===== config.mk =====
export PLATFORM = ihp-sg13g2
export DESIGN_NAME = motor_guard
export DESIGN_NICKNAME = d
export VERILOG_FILES = /design/src/rtl/motor_guard.sv
export SDC_FILE = /design/constraint.sdc
export NUM_CORES = 1
export LEC_CHECK = 0
export BUFFER_PORTS_ARGS = -buffer_cell sg13g2_buf_4
export CORE_ASPECT_RATIO = 0.8
export CORE_MARGIN = 25
export CORE_UTILIZATION = 40
export CTS_CLUSTER_SIZE = 4
export DETAILED_ROUTE_END_ITERATION = 8
export GPL_ROUTABILITY_DRIVEN = 0
export GPL_TIMING_DRIVEN = 0
export PLACE_DENSITY = 0.57
export SLEW_MARGIN = 10
export SYNTH_ARGS = -nofsm -noshare
export SYNTH_HDL_FRONTEND = slang
export SYNTH_SLANG_ARGS = --single-unit

===== constraint.sdc =====
create_clock -name clk -period 2.5 [get_ports clk]
set_input_delay 0.25 -clock clk [delete_from_list [all_inputs] [get_ports clk]]
set_output_delay 0.25 -clock clk [all_outputs]
set_load 0.01 [all_outputs]

===== src/rtl/motor_guard.sv =====
// motor_guard: safety stage between the PID loop and the four PWM generators.
//
// Purpose
//   Owns the motor arming sequence, clamps and rate-limits the PID duty
//   requests while armed, and drops every motor to zero on disarm or when the
//   PID stage stops sending updates (watchdog failsafe).
//
// Optional feature
//   MOTOR_GUARD_SLEW_EN  defined   : each update moves a channel by at most
//                                    SLEW_STEP from its previous output.
//                        undefined : the clamped target is loaded directly
//                                    (same one-cycle latency, SLEW_STEP unused).
//
// Ports
//   clk                    in   50 MHz clock, single domain
//   rst_n                  in   asynchronous active-low reset
//   duty_in_1..duty_in_4   in   [15:0] requested duties from the PID stage
//   duty_valid             in   one-cycle strobe qualifying duty_in_1..4
//   arm_req, disarm_req    in   level-sampled commands; disarm_req has priority
//   duty_out_1..duty_out_4 out  [15:0] duties to the PWM generators
//   duty_oe                out  one-cycle load strobe for duty_out_1..4
//   armed                  out  high only in ARMED
//   failsafe               out  high only in FAILSAFE
//   fsm_state              out  [1:0] debug view of the state register
//                               (0 DISARMED, 1 ARMING, 2 ARMED, 3 FAILSAFE)
//
// Handshake: duty_valid is a strobe with no back-pressure. Every strobe seen
// in ARMED (and not overridden by disarm_req) yields exactly one duty_oe pulse
// on the following cycle, with the new duties already on duty_out_1..4.
module motor_guard #(
    parameter logic [15:0] DUTY_IDLE  = 16'd3000,
    parameter logic [15:0] DUTY_MAX   = 16'd60000,
    parameter logic [15:0] SLEW_STEP  = 16'd2000,
    parameter logic [15:0] ARM_STEP   = 16'd100,
    parameter logic [31:0] ARM_TICK   = 32'd50000,
    parameter logic [31:0] WD_TIMEOUT = 32'd2500000
) (
    input  logic        clk,
    input  logic        rst_n,
    input  logic [15:0] duty_in_1,
    input  logic [15:0] duty_in_2,
    input  logic [15:0] duty_in_3,
    input  logic [15:0] duty_in_4,
    input  logic        duty_valid,
    input  logic        arm_req,
    input  logic        disarm_req,
    output logic [15:0] duty_out_1,
    output logic [15:0] duty_out_2,
    output logic [15:0] duty_out_3,
    output logic [15:0] duty_out_4,
    output logic        duty_oe,
    output logic        armed,
    output logic        failsafe,
    output logic [1:0]  fsm_state
);

    typedef enum logic [1:0] {
        DISARMED = 2'd0,
        ARMING   = 2'd1,
        ARMED    = 2'd2,
        FAILSAFE = 2'd3
    } state_t;

    state_t      state_q, state_d;
    logic [15:0] duty_q [4];
    logic [15:0] duty_d [4];
    logic [15:0] din    [4];
    logic        oe_q, oe_d;
    logic [31:0] tick_q, tick_d;
    logic [31:0] wd_q, wd_d;
    logic        all_idle;

    assign din[0] = duty_in_1;
    assign din[1] = duty_in_2;
    assign din[2] = duty_in_3;
    assign din[3] = duty_in_4;

    // Clamp into the armed operating window; 16-bit inputs cannot wrap here.
    function automatic logic [15:0] clamp_duty(input logic [15:0] req);
        logic [15:0] t;
        t = req;
        if (t < DUTY_IDLE) t = DUTY_IDLE;
        if (t > DUTY_MAX)  t = DUTY_MAX;
        return t;
    endfunction

`ifdef MOTOR_GUARD_SLEW_EN
    // Rate limit in 17 bits so prev + SLEW_STEP never wraps; the lower bound
    // is only taken when prev > tgt + SLEW_STEP, so prev - SLEW_STEP cannot
    // underflow.
    function automatic logic [15:0] slew_duty(input logic [15:0] tgt,
                                              input logic [15:0] prev);
        logic [16:0] t17, p17, s17, hi, res;
        t17 = {1'b0, tgt};
        p17 = {1'b0, prev};
        s17 = {1'b0, SLEW_STEP};
        hi  = p17 + s17;
        res = t17;
        if (t17 > hi)              res = hi;
        else if (t17 + s17 < p17)  res = p17 - s17;
        return res[15:0];
    endfunction
`else
    logic unused_slew;
    assign unused_slew = ^SLEW_STEP;
`endif

    // One arming increment, saturating at the idle duty.
    function automatic logic [15:0] arm_inc(input logic [15:0] prev);
        logic [16:0] sum;
        sum = {1'b0, prev} + {1'b0, ARM_STEP};
        if (sum >= {1'b0, DUTY_IDLE}) return DUTY_IDLE;
        return sum[15:0];
    endfunction

    always_comb begin
        all_idle = 1'b1;
        for (int i = 0; i < 4; i++) begin
            if (duty_q[i] != DUTY_IDLE) all_idle = 1'b0;
        end
    end

    always_comb begin
        state_d = state_q;
        tick_d  = tick_q;
        wd_d    = wd_q;
        oe_d    = 1'b0;
        for (int i = 0; i < 4; i++) duty_d[i] = duty_q[i];

        if (disarm_req) begin
            // Highest priority: beats arm_req, duty_valid and watchdog expiry.
            state_d = DISARMED;
            tick_d  = '0;
            wd_d    = '0;
            for (int i = 0; i < 4; i++) duty_d[i] = '0;
            // DISARMED outputs are already 0, so no reload strobe there.
            oe_d    = (state_q != DISARMED);
        end else begin
            unique case (state_q)
                DISARMED: begin
                    if (arm_req) begin
                        state_d = ARMING;
                        tick_d  = '0;
                    end
                end
                ARMING: begin
                    if (all_idle) begin
                        state_d = ARMED;
                        tick_d  = '0;
                        wd_d    = '0;
                    end else if (tick_q == ARM_TICK - 32'd1) begin
                        tick_d = '0;
                        oe_d   = 1'b1;
                        for (int i = 0; i < 4; i++) duty_d[i] = arm_inc(duty_q[i]);
                    end else begin
                        tick_d = tick_q + 32'd1;
                    end
                end
                ARMED: begin
                    if (duty_valid) begin
                        wd_d = '0;
                        oe_d = 1'b1;
                        for (int i = 0; i < 4; i++) begin
`ifdef MOTOR_GUARD_SLEW_EN
                            duty_d[i] = slew_duty(clamp_duty(din[i]), duty_q[i]);
`else
                            duty_d[i] = clamp_duty(din[i]);
`endif
                        end
                    end else if (wd_q == WD_TIMEOUT - 32'd1) begin
                        state_d = FAILSAFE;
                        wd_d    = '0;
                        oe_d    = 1'b1;
                        for (int i = 0; i < 4; i++) duty_d[i] = '0;
                    end else begin
                        wd_d = wd_q + 32'd1;
                    end
                end
                FAILSAFE: begin
                    // Latched until disarm_req; everything else ignored.
                end
                default: begin
                    state_d = DISARMED;
                    for (int i = 0; i < 4; i++) duty_d[i] = '0;
                end
            endcase
        end
    end

    always_ff @(posedge clk or negedge rst_n) begin
        if (!rst_n) begin
            state_q <= DISARMED;
            oe_q    <= 1'b0;
            tick_q  <= '0;
            wd_q    <= '0;
            for (int i = 0; i < 4; i++) duty_q[i] <= '0;
        end else begin
            state_q <= state_d;
            oe_q    <= oe_d;
            tick_q  <= tick_d;
            wd_q    <= wd_d;
            for (int i = 0; i < 4; i++) duty_q[i] <= duty_d[i];
        end
    end

    assign duty_out_1 = duty_q[0];
    assign duty_out_2 = duty_q[1];
    assign duty_out_3 = duty_q[2];
    assign duty_out_4 = duty_q[3];
    assign duty_oe    = oe_q;
    assign armed      = (state_q == ARMED);
    assign failsafe   = (state_q == FAILSAFE);
    assign fsm_state  = state_q;

endmodule


==> results.cfg, run 1 <==
[run_status]
status = finished with violations
violations = fanout limit

[timing]
finalCriticalPeriod_ns = 2.36
max_slew.worst_pin.slew_ns = 0.531
slew_headroom = 0.788
drv_fanout = 1
final_hold_viol_count = 0
finalClockSkew_ns = 0.00856
tns_ns = 0
fmax_mhz = 424
period_share = 0.943
slew_violations = 0
setup_viol_count_final = 0

[cts]
hold_buffers = 0
clock_sinks = 131
clock_path_buffers = 3
htreeDepth = 5
clk_pin_slew_ns = 0.03
cts_buffers = 49
cts_root_buf = buf_8
cts_tree = done
clk_latency_ns = 0.37

[setup_path]
crit_family = buffers and inverters
worstPathCellList = buf_8 > and4_1 > buf_8 > nand4_1 > or3_2 > a221oi_1 > buf_1 > nand2_1 > buf_4 > buf_1 > buf_2 > buf_1 > a221oi_1
crit_path_end_kind = flip-flop
path_max_fanout = 8
max_stage_delay_ns = 0.24
r2r_slack_ns = 0.14
cp_slowest_cell = or3_2
cp-start-kind = flip-flop
crit_top_cell = buf_1
crit_buf_inv = 7
arrival_ns = 2.58
cp_data_required_time_ns = 2.72
worstSetupPathType = flip-flop to flip-flop

[synth]
yosys.area.top_type_share = 0.420
synth_common_cells = dfrbpq_1 (131), o21ai_1 (111), nor2_1 (92)
synth_comb_area_leader = simple AND/OR/NAND/NOR gates
syn_area_mm2 = 0.0153
syn-num-nets = 1146
synth_cell_types = 33
synth_compound_area_frac = 0.195
synth_most_common_cell = dfrbpq_1
syn_inst = 1077
syn_avg_cell_area_um2 = 14.2
synth-simple-area-share = 0.276
synth.area.top_cells = dfrbpq_1 (42%), o21ai_1 (6.6%), a21oi_1 (5.4%), nor2_1 (4.4%), nand2_1 (3.9%)
seq_area_frac_synth = 0.420
synthMuxAreaShare = 0.00356
synth_top_flop_cell = dfrbpq_1
yosys_warnings = 1
yosysTopAreaCell = dfrbpq_1
synth-seq-cells = 131
yosys.area_share.xor_xnor = 0.0247

[placement]
dp_hpwl_um = 34300
dp_cells = 1270
port-buffer-count = 136

[routing]
drc = 0
viasPerCell = 6.48
drt-wirelength-per-cell_um = 32.6
ant_nets = 0
vias = 8586
drt_iter0_drc = 438
routed_wl_um = 43200
drt_pre_antenna_iters = 4

[global_route]
grt_antenna_before_repair = 0
grt_start_max_net_pins = 17
grt_overflow_total = 0
grt_pass1_vias = 8857
grt_pass1_wl_um = 64100
track_usage = 0.0927

[power_and_ir_drop]
power_leakage_nw = 1230
p_per_area_mw_per_mm2 = 354
vdd_drop_max_mv = 12.8

[floorplanning]
die_w_um = 268
start_util = 0.412
dieArea_mm2 = 0.0603
pin_count = 138
die_h_um = 225
core_area_mm2 = 0.0371
row_count = 45
taps = 0

[layout]
syn_to_final_growth_pct = 25.8
nets = 1393
drive_gt1_frac = 0.165
layoutNonFillerInstCount = 1325
fin_util = 0.518
n_antenna_cell = 0

[flow_run]
drv_cap = 0

[hold_path]
worstHoldPathType = input port to flip-flop
==> stage by stage <==
stage | setup slack (ns) | cell area (um^2) | power [W] | hold slack (ns)
floorplan | 0.837 | 15300 | 0.00360 | 0.277
global placement | 0.487 | 17200 | 0.00408 | 0.297
detailed placement | 0.125 | 17700 | 0.00410 | 0.297
CTS | 0.0964 | 19200 | 0.00681 | 0.0290
global route | -0.000830 | 19200 | 0.00702 | 0.0251
finish | 0.142 | 19200 | 0.00680 | 0.0500
==> what timing repair did <==
item                                    CTS  global route
gates resized for setup                   0             5
setup buffers                             0             3
endpoints found under the setup margin    0            28
==> path summary, 6_finish.rpt <==
check	to	startpoint	cells past startpoint
min in group asynchronous	duty_out_3[10]	rst_n	3
worst min-delay path	duty_out_1[12]	duty_in_1[12]	3
worst min register to register	wd_q[16]	wd_q[16]	2
max in group asynchronous	duty_out_3[1]	rst_n	4
worst max-delay path	duty_out_4[3]	wd_q[0]	13
worst max register to register	duty_out_4[3]	wd_q[0]	13
==> cell usage in the layout, fill, tap and decap left out, types with 31 or more instances in the layout <==
cell      count
inv_1        81
buf_1       125
buf_8        38
nand3_1      48
nand2_1      83
a22oi_1      31
nor3_1       32
dfrbpq_1    131
nor2_1       92
a21o_1       40
buf_4       139
o21ai_1     111
and2_1       33
a21oi_1      91
==> sequential cells by signal (all words and copies together) (netlist names) <==
register / cells
wd_q: 32
duty_out_1: 16
duty_out_3: 16
fsm_state: 2
duty_oe: 1
duty_out_4: 16
tick_q: 32
duty_out_2: 16
==> power by group <==
part	switching, W	internal [W]	total [W]
registers	0.000117	0.00305	0.00316
clock network	0.000812	0.00190	0.00271
logic	0.000510	0.000418	0.000928
==> final cells by class <==
cell class	instances	area, um^2
Buffer	92	795
Clock buffer	49	1500
Clock inverter	3	16.3
Fill cell	2185	17900
Inverter	78	425
Multi-Input combinational cell	776	7640
Sequential cell	131	6420
Timing Repair Buffer	196	2420
==> worst min-delay path, delay by kind of cell <==
| family | cells | cell delay, ns |
|---|---|---|
| simple gates | 1 | 0.04 |
| compound gates | 1 | 0.04 |
| buf+inv | 1 | 0.06 |
==> layer usage <==
metal   vias to the layer above  GRT usage  routed length [um]
Metal4                        2   0.000283                 743
Metal5                        -          0                  34
Metal1                     4380          -                   -
Metal3                      118      0.178               22700
Metal2                     4086      0.192               19700
==> logic make-up (layout without fill, tap and decap cells) <==
logic type,count (synthesis),in the layout
and+or+nand+nor,453,453
AOI/OAI and AO/OA,294,294
buffers and inverters,170,418
DFF,131,131
xor gates and xnor gates,26,26
muxes,3,3
Power figures use the tool's default switching activity.
==> run 2, diff against run 1 <==
CORE_MARGIN = default   (was 25)
GPL_TIMING_DRIVEN = default   (was 0)
==> run 2 against run 1 <==
  * Die area shrank 12%
  * Clock skew shrank 0.0012 ns
  * Critical endpoint is now duty_out_4[10]
  * The run still ends with fanout limit unresolved
  * Sequential share of layout area grew 1.2 points
  * Via count shrank 5.7%
  * Cell count shrank 5.9%
  * Non-clock buffer count shrank 78
  * First-iteration DRC count shrank 9.8%
  * Count of clock-buffer cells in the layout is the same
  * Sequential cell count is the same
  * Hold slack lost 0.0024 ns
  * Critical path depth shrank 4
  * Register-to-register slack gained 0.29 ns
==> results.cfg, run 2 (synthesized netlist as in run 1, its figures left out) <==
[run_status]
status = finished with violations
violations = fanout limit

[power_and_ir_drop]
p_per_area_mw_per_mm2 = 362
vdd_drop_max_mv = 9.19
pwr-share-clk = 0.401
switching_share = 0.205
p_switching_w = 0.00137
power_frac_seq = 0.479
p_comb_frac = 0.120
power_leakage_nw = 1270
internal_power_w = 0.00534

[timing]
final_hold_viol_count = 0
slew_headroom = 0.788
max_slew.worst_pin.slew_ns = 0.533
tns_ns = 0
whs_ns = 0.0476
rsz0062_at_grt = false
slew_violations = 0
fmax_mhz = 484
setup_viol_count_final = 0
finalClockSkew_ns = 0.00733
period_share = 0.827
drv_fanout = 1
finalCriticalPeriod_ns = 2.07

[setup_path]
r2r-start = wd_q[0]
r2r_slack_ns = 0.43
crit_start = wd_q[0]
cp_data_required_time_ns = 2.75
timing.rr.end = duty_out_4[10]
crit_path_end = duty_out_4[10]
arrival_ns = 2.32
path_max_fanout = 8
crit_path_end_kind = flip-flop
worstSetupPathType = flip-flop to flip-flop
rr_worst_depth = 9
cp-start-kind = flip-flop

[routing]
highest_layer = Metal5
drt-metal2-wl_um = 17000
wl_metal3_um = 19200
drt_pre_antenna_iters = 4
drt_iter0_drc = 395
dr_wl_metal4_um = 568
drc = 0
drt-wirelength-per-cell_um = 29.5
ant_nets = 0
viasPerCell = 6.49
vias = 8097
routed_wl_um = 36800

[hold_path]
worstHoldPathType = input port to flip-flop

[cts]
clk_pin_slew_ns = 0.03
htreeDepth = 5
hold_buffers = 0
clk_latency_ns = 0.37
post_cts_resized = 0
cts_root_buf = buf_8
clock_path_buffers = 3
cts_tree = done
clock_sinks = 131
cts_buffers = 49
cts_setup_buffers = 0

[global_route]
grt_start_max_net_pins = 17
grt_pass1_vias = 8475
track_usage = 0.0910
grt_antenna_before_repair = 0
grt_pass1_wl_um = 57200
grt_overflow_total = 0

[layout]
final_cell_mix = buf_4 (138), dfrbpq_1 (131), o21ai_1 (111)
drive_gt1_frac = 0.160
n_antenna_cell = 0
syn_to_final_growth_pct = 21.4
nFillCells = 2172
nets = 1315
final_common_cell = buf_4
largestRegisters = tick_q x32, wd_q x32

[floorplanning]
dieArea_mm2 = 0.0532
start_util = 0.412
pin_count = 138
core_area_mm2 = 0.0371
die_h_um = 210
taps = 0
row_count = 45
die_w_um = 253

[placement]
port-buffer-count = 137
dp_hpwl_um = 28900

[flow_run]
drv_cap = 0
==> run 2: changes by cell type in the layout (fill, tap and decap cells not counted), sizes merged <==
cell  delta
buf     -78
==> run 2: layout make-up <==
class                      instances  area, um^2  share of cell area
multi-input combinational        776        7640               0.412
sequential                       131        6420               0.346
timing repair buffer             210        2540               0.137
clock buffer                      49        1500              0.0812
inverter                          78         425              0.0229
clock inverter                     3        16.3            0.000881
==> run 2: worst min-delay path by stage <==
stage               start           end  slack, ns  cells after the start
2_1_floorplan    wd_q[16]      wd_q[16]       0.28                      2
3_3_place_gp     wd_q[16]      wd_q[16]       0.29                      2
3_5_place_dp     wd_q[16]      wd_q[16]       0.30                      2
4_1_cts        disarm_req  fsm_state[1]       0.03                      2
5_1_grt        disarm_req  fsm_state[1]       0.02                      2
6_report       disarm_req  fsm_state[1]       0.05                      2
==> run 2: power by group through the flow <==
| stage | Clock, W | Combinational, W | Sequential (W) |
|---|---|---|---|
| 2_1_floorplan | 0 | 0.000428 | 0.00317 |
| 3_3_place_gp | 0 | 0.000801 | 0.00324 |
| 3_5_place_dp | 0 | 0.000803 | 0.00324 |
| 4_1_cts | 0.00271 | 0.000807 | 0.00322 |
| 5_1_grt | 0.00281 | 0.000889 | 0.00324 |
| 6_report | 0.00269 | 0.000803 | 0.00322 |
==> run 2: metal layers <==
layer,GRT usage,vias to the layer above
Metal1,-,4221
Metal2,0.193,3757
Metal3,0.172,117
Metal4,0,2
Metal5,0,-
==> run 2: through the flow <==
step	area [um^2]	utilization	setup slack (ns)	cells	power (W)
finish	18500	0.500	0.432	1247	0.00671
global placement	17000	0.459	0.520	1195	0.00404
CTS	18500	0.500	0.411	1247	0.00674
global route	18500	0.500	0.213	1247	0.00694
floorplan	15300	-	0.837	1077	0.00360
detailed placement	17000	0.459	0.426	1195	0.00404
==> run 2: critical path: stages, from the launching register on <==
cell	delay (ns)
dfrbpq_1	0.22
and4_1	0.25
nand4_1	0.24
or3_2	0.24
a221oi_1	0.25
nand2_1	0.22
buf_2	0.17
buf_1	0.16
a21oi_1	0.10
a21o_1	0.09
==> run 3, diff against run 2 <==
ABC_AREA = 1   (was default)
clock period = 2.1 ns   (was 2.5 ns; I/O delays follow)
==> run 3 against run 2 <==
  * The flow still finishes with violations (fanout limit)
  * Synthesized cell count increased by 6.9%
  * Power grew 68%
  * Design area increased by 1.9%
  * Critical endpoint is now wd_q[24]
  * Register-to-register slack got worse by 0.29 ns
==> results.cfg, run 3 <==
[flow_run]
drv_cap = 0

[floorplanning]
row_count = 45
start_util = 0.406
die_h_um = 207
taps = 0
pin_count = 138
dieArea_mm2 = 0.0518
core_area_mm2 = 0.0365
die_w_um = 250

[setup_path]
crit_buf_inv = 4
worstSetupPathType = flip-flop to flip-flop
cp_slowest_cell = dfrbpq_1
max_stage_delay_ns = 0.28
crit_top_cell = o21ai_1
worstPathCellList = inv_1 > nor4_1 > nand4_1 > nor4_2 > nand2b_1 > nand2_1 > o21ai_1 > inv_2 > buf_2 > buf_1 > o21ai_1
path_max_fanout = 6
crit_path_end_kind = flip-flop
crit_family = simple AND/OR/NAND/NOR gates
cp-start-kind = flip-flop
arrival_ns = 2.20
cp_data_required_time_ns = 2.34

[timing]
finalCriticalPeriod_ns = 1.96
slew_headroom = 0.822
period_share = 0.934
max_slew.worst_pin.slew_ns = 0.446
slew_violations = 0
tns_ns = 0
final_hold_viol_count = 0
whs_ns = 0.0218
rsz0062_at_grt = false
setup_viol_count_final = 0
drv_fanout = 1
fmax_mhz = 510
finalClockSkew_ns = 0.00486

[placement]
port-buffer-count = 137
dp_hpwl_um = 29300

[power_and_ir_drop]
p_comb_frac = 0.311
internal_power_w = 0.00792
p_per_area_mw_per_mm2 = 597
pwr-share-clk = 0.284
p_switching_w = 0.00335
vdd_drop_max_mv = 71.5
switching_share = 0.297
power_frac_seq = 0.405
power_leakage_nw = 1200

[routing]
dr_wl_metal4_um = 604
vias = 8166
drc = 0
drt_pre_antenna_iters = 4
wl_metal3_um = 17400
drt-metal2-wl_um = 18100
ant_nets = 0
viasPerCell = 5.83
drt_iter0_drc = 382
drt-wirelength-per-cell_um = 25.8
routed_wl_um = 36100

[layout]
multi_input_area_mm2 = 0.00735
final_common_cell = nand2_1
n_antenna_cell = 0
nFillCells = 2208
nets = 1469
drive_gt1_frac = 0.176
final_cell_mix = nand2_1 (206), nor2_1 (176), inv_1 (139), buf_4 (139), dfrbpq_1 (131)
syn_to_final_growth_pct = 27.5
largestRegisters = tick_q x32, wd_q x32
seqCellArea_mm2 = 0.00642

[synth]
seq_area_frac_synth = 0.433
yosysTopAreaCell = dfrbpq_1
syn-num-nets = 1220
synth_cell_types = 31
synth.area.top_cells = dfrbpq_1 (43%), nand2_1 (10%), nor2_1 (8.7%), a21oi_1 (6.1%), inv_1 (5.0%)
yosys_warnings = 1
syn_area_mm2 = 0.0148
syn_inst = 1151
yosys.area.top_type_share = 0.433
synth_most_common_cell = nand2_1
synth-seq-cells = 131
syn_avg_cell_area_um2 = 12.9
synth_common_cells = nand2_1 (206), nor2_1 (177), inv_1 (136)
synth_top_flop_cell = dfrbpq_1

[cts]
clk_latency_ns = 0.37
cts_root_buf = buf_8
clock_sinks = 131
htreeDepth = 5
clock_path_buffers = 3
cts_tree = done
cts_buffers = 49
clk_pin_slew_ns = 0.03

[global_route]
grt_pass1_vias = 8553
track_usage = 0.0928
grt_antenna_before_repair = 0
grt_start_max_net_pins = 17
grt_pass1_wl_um = 55500
grt_overflow_total = 0

[run_status]
violations = fanout limit
status = finished with violations

[hold_path]
worstHoldPathType = input port to flip-flop
run 3: cell count changes in the layout (fill, tap and decap cells not counted), sizes merged, moves of 27 or more:
cell   change
nand2    +141
nor2      +97
inv       +62
o21ai     -48
a21o      -37
a22oi     -30
and2      -27
run 3: cells by family after synthesis:
kind of cell / Yosys count / share of synthesized area
buffers and inverters: 180 / 0.0737
XOR/XNOR: 21 / 0.0206
AO/OA/AOI/OAI: 173 / 0.109
AND/OR/NAND/NOR: 646 / 0.364
flip-flops: 131 / 0.433
run 3: final timing paths:
| kind | startpoint | to | slack (ns) | cells after the start |
|---|---|---|---|---|
| worst min register to register | tick_q[17] | tick_q[17] | 0.30 | 2 |
| max in group asynchronous | rst_n | wd_q[28] | 1.33 | 4 |
| worst min-delay path | duty_in_4[14] | duty_out_4[14] | 0.02 | 3 |
| worst max register to register | duty_out_1[4] | wd_q[24] | 0.14 | 11 |
| worst max-delay path | duty_out_1[4] | wd_q[24] | 0.14 | 11 |
| min in group asynchronous | rst_n | duty_out_4[11] | 0.07 | 1 |
run 3: tightest hold or removal path: stages:
cell and delay [ns]:
buf_4 0.07, nand2_1 0.04, o21ai_1 0.04
run 3: layout make-up:
| class | count | share of cell area |
|---|---|---|
| repair buffers | 238 | 0.150 |
| flip-flops and latches | 131 | 0.340 |
| clock buffers | 49 | 0.0796 |
| inverters | 140 | 0.0407 |
| clock inverters | 3 | 0.000864 |
| multi-input cells | 840 | 0.389 |
run 3: power by group through the flow:
stage	sequential (W)	clock, W	combinational (W)
floorplan	0.00456	0	0.00188
global placement	0.00459	0	0.00347
detailed placement	0.00460	0	0.00348
CTS	0.00457	0.00322	0.00350
global route	0.00463	0.00336	0.00392
finish	0.00457	0.00320	0.00351
run 3: stage by stage:
stage	instances	area, um^2	setup slack, ns	utilization	total power (W)
after global placement	1343	17300	0.0996	0.473	0.00807
after floorplan	1151	14800	0.597	-	0.00644
final	1401	18900	0.138	0.518	0.0113
after global routing	1401	18900	0.000713	0.518	0.0119
after detailed placement	1343	17300	0.0794	0.473	0.00807
after CTS	1399	18800	0.0647	0.516	0.0113
run 3: what timing repair did:
action | 4_1_cts | 5_1_grt
setup buffers | 0 | 2
setup endpoints to repair | 0 | 57
resized for setup | 0 | 4
hold buffers | 4 | 0
endpoints found under the hold margin | 4 | 0
run 3: per-layer routing:
layer / vias to the layer above / track usage / part of all wire
Metal3: 113 / 0.165 / 0.48
Metal2: 3701 / 0.210 / 0.50
Metal5: - / 0 / 0
Metal4: 0 / 0 / 0.017
Metal1: 4352 / - / -
